[src/rtl/mac_matrix_engine.sv]
// 4x4 (DIM x DIM) int8 matrix multiply engine: one signed 8x8 multiplier, one accumulator,
// saturated int8 results written back into Weight memory starting at RES_BASE.
module mac_matrix_engine #(
   parameter int DIM       = 4,
   parameter int ACC_W     = 20,
   parameter int OUT_SHIFT = 0,
   parameter int RES_BASE  = 16
) (
   input  logic                            clk,
   input  logic                            rst_n,
   input  logic                            start,
   output logic                            busy,
   output logic                            done,
   output logic                            a_rd_en,
   output logic [$clog2(DIM*DIM)-1:0]      a_addr,
   input  logic signed [7:0]               a_rdata,
   output logic                            w_rd_en,
   output logic [$clog2(2*DIM*DIM)-1:0]    w_addr,
   input  logic signed [7:0]               w_rdata,
   output logic                            res_we,
   output logic [$clog2(2*DIM*DIM)-1:0]    res_addr,
   output logic signed [7:0]               res_data,
   output logic signed [ACC_W-1:0]         acc_out
);

   localparam int KW  = $clog2(DIM);
   localparam int AW  = $clog2(DIM*DIM);
   localparam int WAW = $clog2(2*DIM*DIM);

   localparam logic [KW-1:0] K_ZERO = KW'(1'b0);
   localparam logic [KW-1:0] K_ONE  = KW'(1'b1);
   localparam logic [KW-1:0] K_LAST = KW'(DIM-1);

   localparam logic signed [ACC_W-1:0] SAT_MAX = {{(ACC_W-8){1'b0}}, 8'h7F};
   localparam logic signed [ACC_W-1:0] SAT_MIN = {{(ACC_W-8){1'b1}}, 8'h80};

   typedef enum logic [1:0] {
      ST_IDLE  = 2'd0,
      ST_RUN   = 2'd1,
      ST_WRITE = 2'd2,
      ST_DONE  = 2'd3
   } state_t;

   state_t                   state_r, state_nxt_s;
   logic [KW-1:0]            k_r, k_nxt_s;
   logic [KW-1:0]            r_r, r_nxt_s;
   logic [KW-1:0]            c_r, c_nxt_s;
   logic signed [ACC_W-1:0]  acc_r, acc_nxt_s;
   logic                     wr_s;

   logic signed [15:0]       prod_s;
   logic signed [ACC_W-1:0]  prod_ext_s;
   logic signed [ACC_W-1:0]  sum_s;
   logic signed [ACC_W-1:0]  shifted_s;
   logic [WAW-1:0]           res_addr_s;

   // Clamp a full-precision value into the int8 range.
   function automatic logic signed [7:0] sat8(input logic signed [ACC_W-1:0] v);
      logic signed [7:0] res;
      if (v > SAT_MAX) begin
         res = 8'sh7F;
      end else if (v < SAT_MIN) begin
         res = 8'sh80;
      end else begin
         res = v[7:0];
      end
      return res;
   endfunction

   assign prod_s     = $signed({{8{a_rdata[7]}}, a_rdata}) * $signed({{8{w_rdata[7]}}, w_rdata});
   assign prod_ext_s = {{(ACC_W-16){prod_s[15]}}, prod_s};
   // The k=DIM-1 product arrives during WRITE and is folded in without touching acc_r.
   assign sum_s      = acc_r + prod_ext_s;
   assign shifted_s  = sum_s >>> OUT_SHIFT;
   assign res_addr_s = WAW'(RES_BASE) + {1'b0, r_r, c_r};

   // Next-state, counter and accumulator logic.
   always_comb begin
      state_nxt_s = state_r;
      k_nxt_s     = k_r;
      r_nxt_s     = r_r;
      c_nxt_s     = c_r;
      acc_nxt_s   = acc_r;
      wr_s        = 1'b0;
      case (state_r)
         ST_IDLE: begin
            if (start) begin
               state_nxt_s = ST_RUN;
               k_nxt_s     = K_ZERO;
               r_nxt_s     = K_ZERO;
               c_nxt_s     = K_ZERO;
               acc_nxt_s   = '0;
            end else begin
               state_nxt_s = ST_IDLE;
            end
         end
         ST_RUN: begin
            // Data returning at k=0 belongs to no read of this element.
            if (k_r == K_ZERO) begin
               acc_nxt_s = acc_r;
            end else if (k_r == K_ONE) begin
               acc_nxt_s = prod_ext_s;
            end else begin
               acc_nxt_s = sum_s;
            end
            if (k_r == K_LAST) begin
               state_nxt_s = ST_WRITE;
               k_nxt_s     = K_ZERO;
            end else begin
               k_nxt_s     = k_r + K_ONE;
            end
         end
         ST_WRITE: begin
            wr_s    = 1'b1;
            k_nxt_s = K_ZERO;
            if (c_r == K_LAST) begin
               c_nxt_s = K_ZERO;
               if (r_r == K_LAST) begin
                  r_nxt_s     = K_ZERO;
                  state_nxt_s = ST_DONE;
               end else begin
                  r_nxt_s     = r_r + K_ONE;
                  state_nxt_s = ST_RUN;
               end
            end else begin
               c_nxt_s     = c_r + K_ONE;
               state_nxt_s = ST_RUN;
            end
         end
         ST_DONE: begin
            state_nxt_s = ST_IDLE;
         end
         default: begin
            state_nxt_s = ST_IDLE;
            k_nxt_s     = K_ZERO;
            r_nxt_s     = K_ZERO;
            c_nxt_s     = K_ZERO;
            acc_nxt_s   = '0;
         end
      endcase
   end

   // State, loop counters and accumulator.
   always_ff @(posedge clk or negedge rst_n) begin
      if (!rst_n) begin
         state_r <= ST_IDLE;
         k_r     <= K_ZERO;
         r_r     <= K_ZERO;
         c_r     <= K_ZERO;
         acc_r   <= '0;
      end else begin
         state_r <= state_nxt_s;
         k_r     <= k_nxt_s;
         r_r     <= r_nxt_s;
         c_r     <= c_nxt_s;
         acc_r   <= acc_nxt_s;
      end
   end

   // Registered outputs, derived from the upcoming state so they line up with it.
   always_ff @(posedge clk or negedge rst_n) begin
      if (!rst_n) begin
         busy     <= 1'b0;
         done     <= 1'b0;
         a_rd_en  <= 1'b0;
         w_rd_en  <= 1'b0;
         a_addr   <= '0;
         w_addr   <= '0;
         res_we   <= 1'b0;
         res_addr <= '0;
         res_data <= '0;
         acc_out  <= '0;
      end else begin
         busy    <= (state_nxt_s != ST_IDLE);
         done    <= (state_nxt_s == ST_DONE);
         a_rd_en <= (state_nxt_s == ST_RUN);
         w_rd_en <= (state_nxt_s == ST_RUN);
         if (state_nxt_s == ST_RUN) begin
            a_addr <= AW'({r_nxt_s, k_nxt_s});
            w_addr <= WAW'({1'b0, k_nxt_s, c_nxt_s});
         end else begin
            a_addr <= '0;
            w_addr <= '0;
         end
         res_we <= wr_s;
         if (wr_s) begin
            res_addr <= res_addr_s;
            res_data <= sat8(shifted_s);
            acc_out  <= sum_s;
         end else begin
            res_addr <= res_addr;
            res_data <= res_data;
            acc_out  <= acc_out;
         end
      end
   end

endmodule

[config.mk]
export PLATFORM = asap7
export DESIGN_NAME = mac_matrix_engine
export DESIGN_NICKNAME = d
export VERILOG_FILES = /design/src/rtl/mac_matrix_engine.sv
export SDC_FILE = /design/constraint.sdc
export NUM_CORES = 1
export LEC_CHECK = 0
export BUFFER_PORTS_ARGS = -buffer_cell BUFx2_ASAP7_75t_R
export CORE_ASPECT_RATIO = 0.9
export CORE_MARGIN = 1.2
export CORE_UTILIZATION = 40
export CORNER = TC
export CTS_CLUSTER_DIAMETER = 25
export CTS_CLUSTER_SIZE = 30
export DETAILED_ROUTE_END_ITERATION = 10
export GPL_TIMING_DRIVEN = 0
export SKIP_LAST_GASP = 1
export SLEW_MARGIN = 20
export SYNTH_ARGS = -nofsm -noshare
export SYNTH_HDL_FRONTEND = slang
export SYNTH_SLANG_ARGS = --single-unit
[constraint.sdc]
# times in ps, capacitances in fF
create_clock -name clk -period 1780 [get_ports clk]
set_clock_uncertainty 20 [all_clocks]
set_input_delay 178 -clock clk [delete_from_list [all_inputs] [get_ports clk]]
set_output_delay 178 -clock clk [all_outputs]
set_load 0.5 [all_outputs]
==> impl_metrics.env, run 1 <==
export IMPL_outcome="finished clean"
export IMPL_reg2reg_depth=25
export IMPL_diodes=0
export IMPL_core_area_um2=248.6
export IMPL_firstDrtPassIters=3
export IMPL_holdBufCountCts=0
export IMPL_synth_avg_cell_area_um2=0.1250
export IMPL_post_cts_resized=0
export IMPL_postCtsSetupRepairBufs=0
export IMPL_layout_min_cycle_time_ps=1155
export IMPL_worstMarginPinSlew_ps=236.2
export IMPL_cp_arrival_ps=1191
export IMPL_grt_pass1_vias=6343
export IMPL_crit_path_max_incr_delay_ps=81
export IMPL_critPathLaunch="w_rdata[0]"
export IMPL_most_common_layout_cells="INVx1 (152), BUFx2 (101), AND2x2 (72), DFFASRHQNx1 (70), TIEHIx1 (70)"
export IMPL_slew_violations=0
export IMPL_rsz0062_at_grt="false"
export IMPL_synthArstFlopShare_pct=100.0
export IMPL_maxSlewHeadroom_pct=26.19
export IMPL_finalNetCount=1022
export IMPL_vias=7007
export IMPL_start_kind="input pin"
export IMPL_fin_cells=1065
export IMPL_crit_path_max_fanout=10
export IMPL_drcViolationCount=0
export IMPL_regToRegSetupSlack_ps=942
export IMPL_crit_reg2reg_launch="acc_r[0]$_DFFE_PN0P_"
export IMPL_gp_congestion=0.5446
export IMPL_r2r_end="res_data[4]$_DFFE_PN0P_"
export IMPL_die_w_um=19.22
export IMPL_cts_tree="built"
export IMPL_netlist_area_um2=101.9
export IMPL_initial_core_util_pct=40.98
export IMPL_port_buffers=55
export IMPL_drive_gt1_share_pct=36.44
export IMPL_crit_top_cell="FAx1"
export IMPL_worst_ep_required_time_ps=1816
export IMPL_final_antenna_net_count=0
export IMPL_final_common_cell="INVx1"
export IMPL_cts_max_path_buffers=2
export IMPL_hold_end="acc_r[5]$_DFFE_PN0P_"
export IMPL_synth_cell_type_count=46
export IMPL_grt_pass1_wl_um=3108
export IMPL_dp_hpwl_um=1542
export IMPL_clk_pin_slew_ps=22
export IMPL_cp_end_kind="flop"
export IMPL_seq_area_frac_synth_pct=26.05
export IMPL_grt_use_total_pct=6.991
export IMPL_crit_type="in2reg"
export IMPL_grt_max_degree=71
export IMPL_timing_final_crit_share_pct=64.90
export IMPL_yosys_warnings=1
export IMPL_crit_slowest_cell="FAx1"
export IMPL_cts_max_level=3
export IMPL_io_pins=66
export IMPL_cts_sink_count=70
export IMPL_die_y_um=17.54
export IMPL_placed_area_um2=112.1
export IMPL_clock_latency_ps=64
export IMPL_area_growth_pct=11.75
export IMPL_min_from="acc_r[5]$_DFFE_PN0P_"
export IMPL_cts_root_buf="BUFx4"
export IMPL_ys_flop_type="DFFASRHQNx1"
export IMPL_setup_tns_ps=0
export IMPL_synth_cells=815
export IMPL_cts_made_buffers=9
export IMPL_final_setup_viol_count=0
export IMPL_drt_initial_drc_count=178
export IMPL_hold_viol_final=0
export IMPL_hp_class="reg2reg"
export IMPL_wl_per_cell_um=1.755
export IMPL_max_cap_violations=0
export IMPL_design_area_um2=113.8
export IMPL_drt_wl_total_um=1869
export IMPL_synth_seq_cells=70
export IMPL_dp_cells=1049
export IMPL_gr_total_overflow=0
export IMPL_via_per_inst=6.579
export IMPL_die_area_um2=337.1
export IMPL_fp_row_count=55
export IMPL_holdPathStages=1
export IMPL_max_freq_mhz=865.7
worst max path at each step:
stage,endpoint,cells past startpoint
floorplan,res_data[1]$_DFFE_PN0P_,25
global placement,res_data[4]$_DFFE_PN0P_,26
detailed placement,res_data[4]$_DFFE_PN0P_,26
CTS,res_data[4]$_DFFE_PN0P_,26
global route,res_data[4]$_DFFE_PN0P_,26
finish,res_data[4]$_DFFE_PN0P_,26
through the flow:
stage                     setup slack, ps  util [%]  hold WS [ps]
after floorplan                     660.9         -         34.79
after global placement              565.4     45.10         36.07
after detailed placement            559.0     45.10         36.51
after CTS                           626.1     45.79         35.81
after global routing                586.2     45.79         38.08
final                               624.9     45.79         35.53
critical path: cells and delay by family:
family	cells	cell delay (ps)
AO/OA/AOI/OAI	8	300
adder cells (fa/ha/maj)	7	373
XOR/XNOR	2	88
AND/OR/NAND/NOR	4	123
buffers and inverters	5	121
per-layer routing:
| layer | GRT usage [%] | part of all wire [%] | vias to the layer above | wire [um] |
|---|---|---|---|---|
| M7 | 0 | 0 | - | 0 |
| M6 | 0 | 0 | 0 | 0 |
| M5 | 1.441 | 1.9 | 0 | 35 |
| M4 | 1.430 | 7.5 | 32 | 140 |
| M3 | 13.57 | 48 | 273 | 896 |
| M2 | 17.73 | 43 | 3996 | 797 |
| M1 | - | - | 2706 | - |
cells in the mapped netlist, types with 2 or more instances:
library cell | number | share of area, %
AOI211x1 | 5 | 0.86
AND3x1 | 26 | 2.2
BUFx3 | 3 | 0.26
NAND2x1 | 55 | 4.7
MAJx2 | 13 | 1.7
XOR2x2 | 15 | 2.4
OA21x2 | 36 | 3.6
OR5x1 | 4 | 0.46
AO31x2 | 2 | 0.46
FAx1 | 53 | 11
AO32x1 | 4 | 0.46
AO21x1 | 32 | 2.7
NOR3x1 | 4 | 0.63
OA211x2 | 15 | 1.7
AO221x2 | 8 | 1.3
AND4x1 | 7 | 0.70
OAI21x1 | 18 | 2.1
AO22x1 | 6 | 0.77
DFFASRHQNx1 | 70 | 26
BUFx6f | 2 | 0.29
XNOR2x2 | 41 | 6.5
OA22x2 | 3 | 0.43
OR4x1 | 4 | 0.40
XOR2x1 | 2 | 0.34
OR2x2 | 13 | 1.1
AND2x2 | 72 | 6.2
BUFx2 | 46 | 3.3
NOR2x1 | 28 | 2.4
OR3x1 | 29 | 2.5
AOI22x1 | 5 | 0.72
INVx1 | 152 | 6.5
AOI21x1 | 9 | 1.0
NAND3x1 | 2 | 0.31
AO221x1 | 7 | 1.0
OAI22x1 | 13 | 1.9
final cells by class:
type / instances / area [um^2]
Timing Repair Buffer: 55 / 4.024
Multi-Input combinational cell: 538 / 64.47
Clock inverter: 4 / 0.3499
Fill cell: 1376 / 134.7
Clock buffer: 12 / 1.371
Inverter: 153 / 6.765
Sequential cell: 70 / 26.54
Tap cell: 110 / 3.208
Tie cell: 71 / 3.106
Buffer: 52 / 4.010
sequential cells by signal, summed over array words and instances, names as in the netlist, 2 cells and up:
signal / cells
a_addr: 4
acc_out: 19
acc_r: 20
c_r: 2
k_r: 2
r_r: 2
res_addr: 5
res_data: 8
state_r: 2
w_addr: 2
cell families after synthesis:
group                      after synthesis  share of synthesized area [%]
and+or+nand+nor                        248                          22.28
buffers and inverters                  205                          10.58
AOI/OAI and AO/OA                      166                          19.55
DFF                                     70                          26.05
adders and majority gates               66                          12.29
xor gates and xnor gates                58                          9.160
other                                    2                        0.08587
Power of run 1 is not shown: default switching activity piles up to over one toggle a cycle in this logic, so the estimate is an artifact.
==> run 2, diff against run 1 <==
ABC_AREA = 1   (was default)
clock period = 1150 ps   (was 1780 ps; I/O delays follow)
==> impl_metrics.env, run 2 <==
export IMPL_drive_gt1_share_pct=24.01
export IMPL_synthDominantCellAreaShare_pct=25.20
export IMPL_postCtsSetupRepairBufs=0
export IMPL_synth_cells=877
export IMPL_hold_viol_final=0
export IMPL_reg2reg_depth=26
export IMPL_regMostFlops="acc_r"
export IMPL_synthArstFlopShare_pct=100.0
export IMPL_largest_register_ffs=20
export IMPL_clk_pin_slew_ps=22
export IMPL_post_cts_resized=0
export IMPL_via_per_inst=6.208
export IMPL_rsz0062_at_grt="false"
export IMPL_r2r_end="res_data[1]$_DFFE_PN0P_"
export IMPL_netlist_area_um2=105.3
export IMPL_synth_seq_cells=70
export IMPL_cts_root_buf="BUFx4"
export IMPL_m4_usage_pct=1.388
export IMPL_port_buffers=50
export IMPL_worst_ep_required_time_ps=1174
export IMPL_die_w_um=19.50
export IMPL_most_common_layout_cells="INVx1 (182), NOR2x1 (90), NAND2x1 (79), BUFx2 (75)"
export IMPL_busiest_layer="M2"
export IMPL_max_cap_violations=0
export IMPL_setup_tns_ps=0
export IMPL_synth_avg_cell_area_um2=0.1201
export IMPL_dp_hpwl_um=1515
export IMPL_area_growth_pct=11.13
export IMPL_synth_most_common_cell="INVx1"
export IMPL_drt_wl_total_um=1830
export IMPL_maxSlewHeadroom_pct=26.12
export IMPL_yosys_warnings=1
export IMPL_initial_core_util_pct=40.95
export IMPL_drt_initial_drc_count=233
export IMPL_worstMarginPinSlew_ps=236.4
export IMPL_cts_sink_count=70
export IMPL_holdBufCountCts=0
export IMPL_cts_tree="built"
export IMPL_grt_max_degree=71
export IMPL_ys_flop_type="DFFASRHQNx1"
export IMPL_wl_per_cell_um=1.628
export IMPL_yosys_area_top_type="DFFASRHQNx1"
export IMPL_gp_congestion=0.5203
export IMPL_grt_use_m3_pct=12.12
export IMPL_drcViolationCount=0
export IMPL_crit_type="in2reg"
export IMPL_endpoint="res_data[1]$_DFFE_PN0P_"
export IMPL_final_setup_viol_count=0
export IMPL_regToRegSetupSlack_ps=410
export IMPL_finalNetCount=1079
export IMPL_diodes=0
export IMPL_max_freq_mhz=1020
export IMPL_clock_latency_ps=63
export IMPL_start_kind="input pin"
export IMPL_slew_violations=0
export IMPL_crit_reg2reg_launch="acc_r[0]$_DFFE_PN0P_"
export IMPL_synthTopCellsByArea="DFFASRHQNx1 (25%), FAx1 (10%), INVx1 (7.6%)"
export IMPL_die_area_um2=347.0
export IMPL_timing_final_crit_share_pct=85.23
export IMPL_firstDrtPassIters=2
export IMPL_layout_min_cycle_time_ps=980.1
export IMPL_grt_pass1_wl_um=3148
export IMPL_cp_arrival_ps=1004
export IMPL_fp_row_count=56
export IMPL_final_common_cell="INVx1"
export IMPL_ys_top_cells_by_count="INVx1 (182), NOR2x1 (90), NAND2x1 (79), DFFASRHQNx1 (70), AO21x1 (66)"
export IMPL_gr_total_overflow=0
export IMPL_critPathLaunch="w_rdata[7]"
export IMPL_cts_max_level=3
export IMPL_hp_class="reg2reg"
export IMPL_grt_use_total_pct=6.720
export IMPL_outcome="finished clean"
export IMPL_cp_end_kind="flop"
export IMPL_final_antenna_net_count=0
export IMPL_core_area_um2=257.2
export IMPL_vias=6978
export IMPL_die_y_um=17.79
export IMPL_seq_area_frac_synth_pct=25.20
export IMPL_crit_path_max_fanout=7
export IMPL_largestRegisters="acc_r (20), acc_out (19), res_data (8)"
export IMPL_io_pins=66
export IMPL_synth_cell_type_count=39
export IMPL_m2_usage_pct=17.90
export IMPL_cts_made_buffers=9
export IMPL_grt_pass1_vias=6472
export IMPL_cts_max_path_buffers=2
run 2: cell types whose count changed after synthesis, sizes merged, moves of 30 or more:
cell   before  now
NOR2       28   96
NAND2      55   92
AO21       32   66
XNOR2      41   10
AOI21       9   39
INV       153  193
OAI21      18   63
run 2: routing by layer:
| layer | part of all wire, % | routed length [um] | vias up |
|---|---|---|---|
| M7 | 0 | 0 | - |
| M6 | 0 | 0 | 0 |
| M5 | 1.6 | 30 | 0 |
| M4 | 6.7 | 122 | 34 |
| M3 | 46 | 845 | 283 |
| M2 | 45 | 831 | 3913 |
| M1 | - | - | 2748 |
run 2: cell families after synthesis:
family | synth area share (%)
buffers and inverters | 11.42
AOI/OAI and AO/OA | 19.66
xor gates and xnor gates | 6.562
and+or+nand+nor | 26.55
DFF | 25.20
adders and majority gates | 10.52
other | 0.08307
run 2: worst min path at each step:
stage,start,to,slack (ps),cells after the start
6_report,acc_r[7]$_DFFE_PN0P_,acc_r[7]$_DFFE_PN0P_,36,1
5_1_grt,acc_r[7]$_DFFE_PN0P_,acc_r[7]$_DFFE_PN0P_,37,1
4_1_cts,acc_r[7]$_DFFE_PN0P_,acc_r[7]$_DFFE_PN0P_,36,1
3_5_place_dp,acc_r[7]$_DFFE_PN0P_,acc_r[7]$_DFFE_PN0P_,36,1
3_3_place_gp,acc_r[7]$_DFFE_PN0P_,acc_r[7]$_DFFE_PN0P_,36,1
2_1_floorplan,acc_r[7]$_DFFE_PN0P_,acc_r[7]$_DFFE_PN0P_,35,1
run 2: area by class of cell:
type | count | area (um^2)
clock inverters | 2 | 0.1604
well taps | 112 | 3.266
tie cells | 71 | 3.106
inverters | 193 | 8.821
flip-flops and latches | 70 | 26.54
multi-input cells | 578 | 66.66
repair buffers | 50 | 3.660
plain buffers | 34 | 3.208
clock buffers | 14 | 1.618
fillers | 1428 | 140.2
run 2: critical path: stages:
cell	delay, ps
BUFx2	21
INVx1	37
NOR2x1	28
FAx1	70
FAx1	85
FAx1	57
INVx1	18
FAx1	68
NOR2x1	32
INVx1	15
NAND2x1	23
NOR2x1	22
AOI221x1	21
OAI21x1	25
AND2x2	30
OAI22x1	28
INVx1	35
AOI21x1	33
OAI21x1	36
NAND2x2	31
NOR2x2	18
NAND2x1	17
NOR2x1	13
OAI21x1	20
NAND2x2	20
OAI21x1	32
NAND2x2	26
OAI21x1	17
run 2: per-stage QoR:
stage | instances | setup WS, ps | utilization, % | hold WS [ps] | area (um^2)
global route | 1124 | 126.9 | 45.50 | 37.35 | 117.0
CTS | 1124 | 166.1 | 45.50 | 35.83 | 117.0
floorplan | 946 | 200.1 | - | 34.75 | 108.3
detailed placement | 1108 | 92.07 | 44.81 | 36.47 | 115.3
finish | 1124 | 169.9 | 45.50 | 35.69 | 117.0
global placement | 1108 | 98.16 | 44.81 | 36.26 | 115.2
Power of run 2 is left out for the same reason.
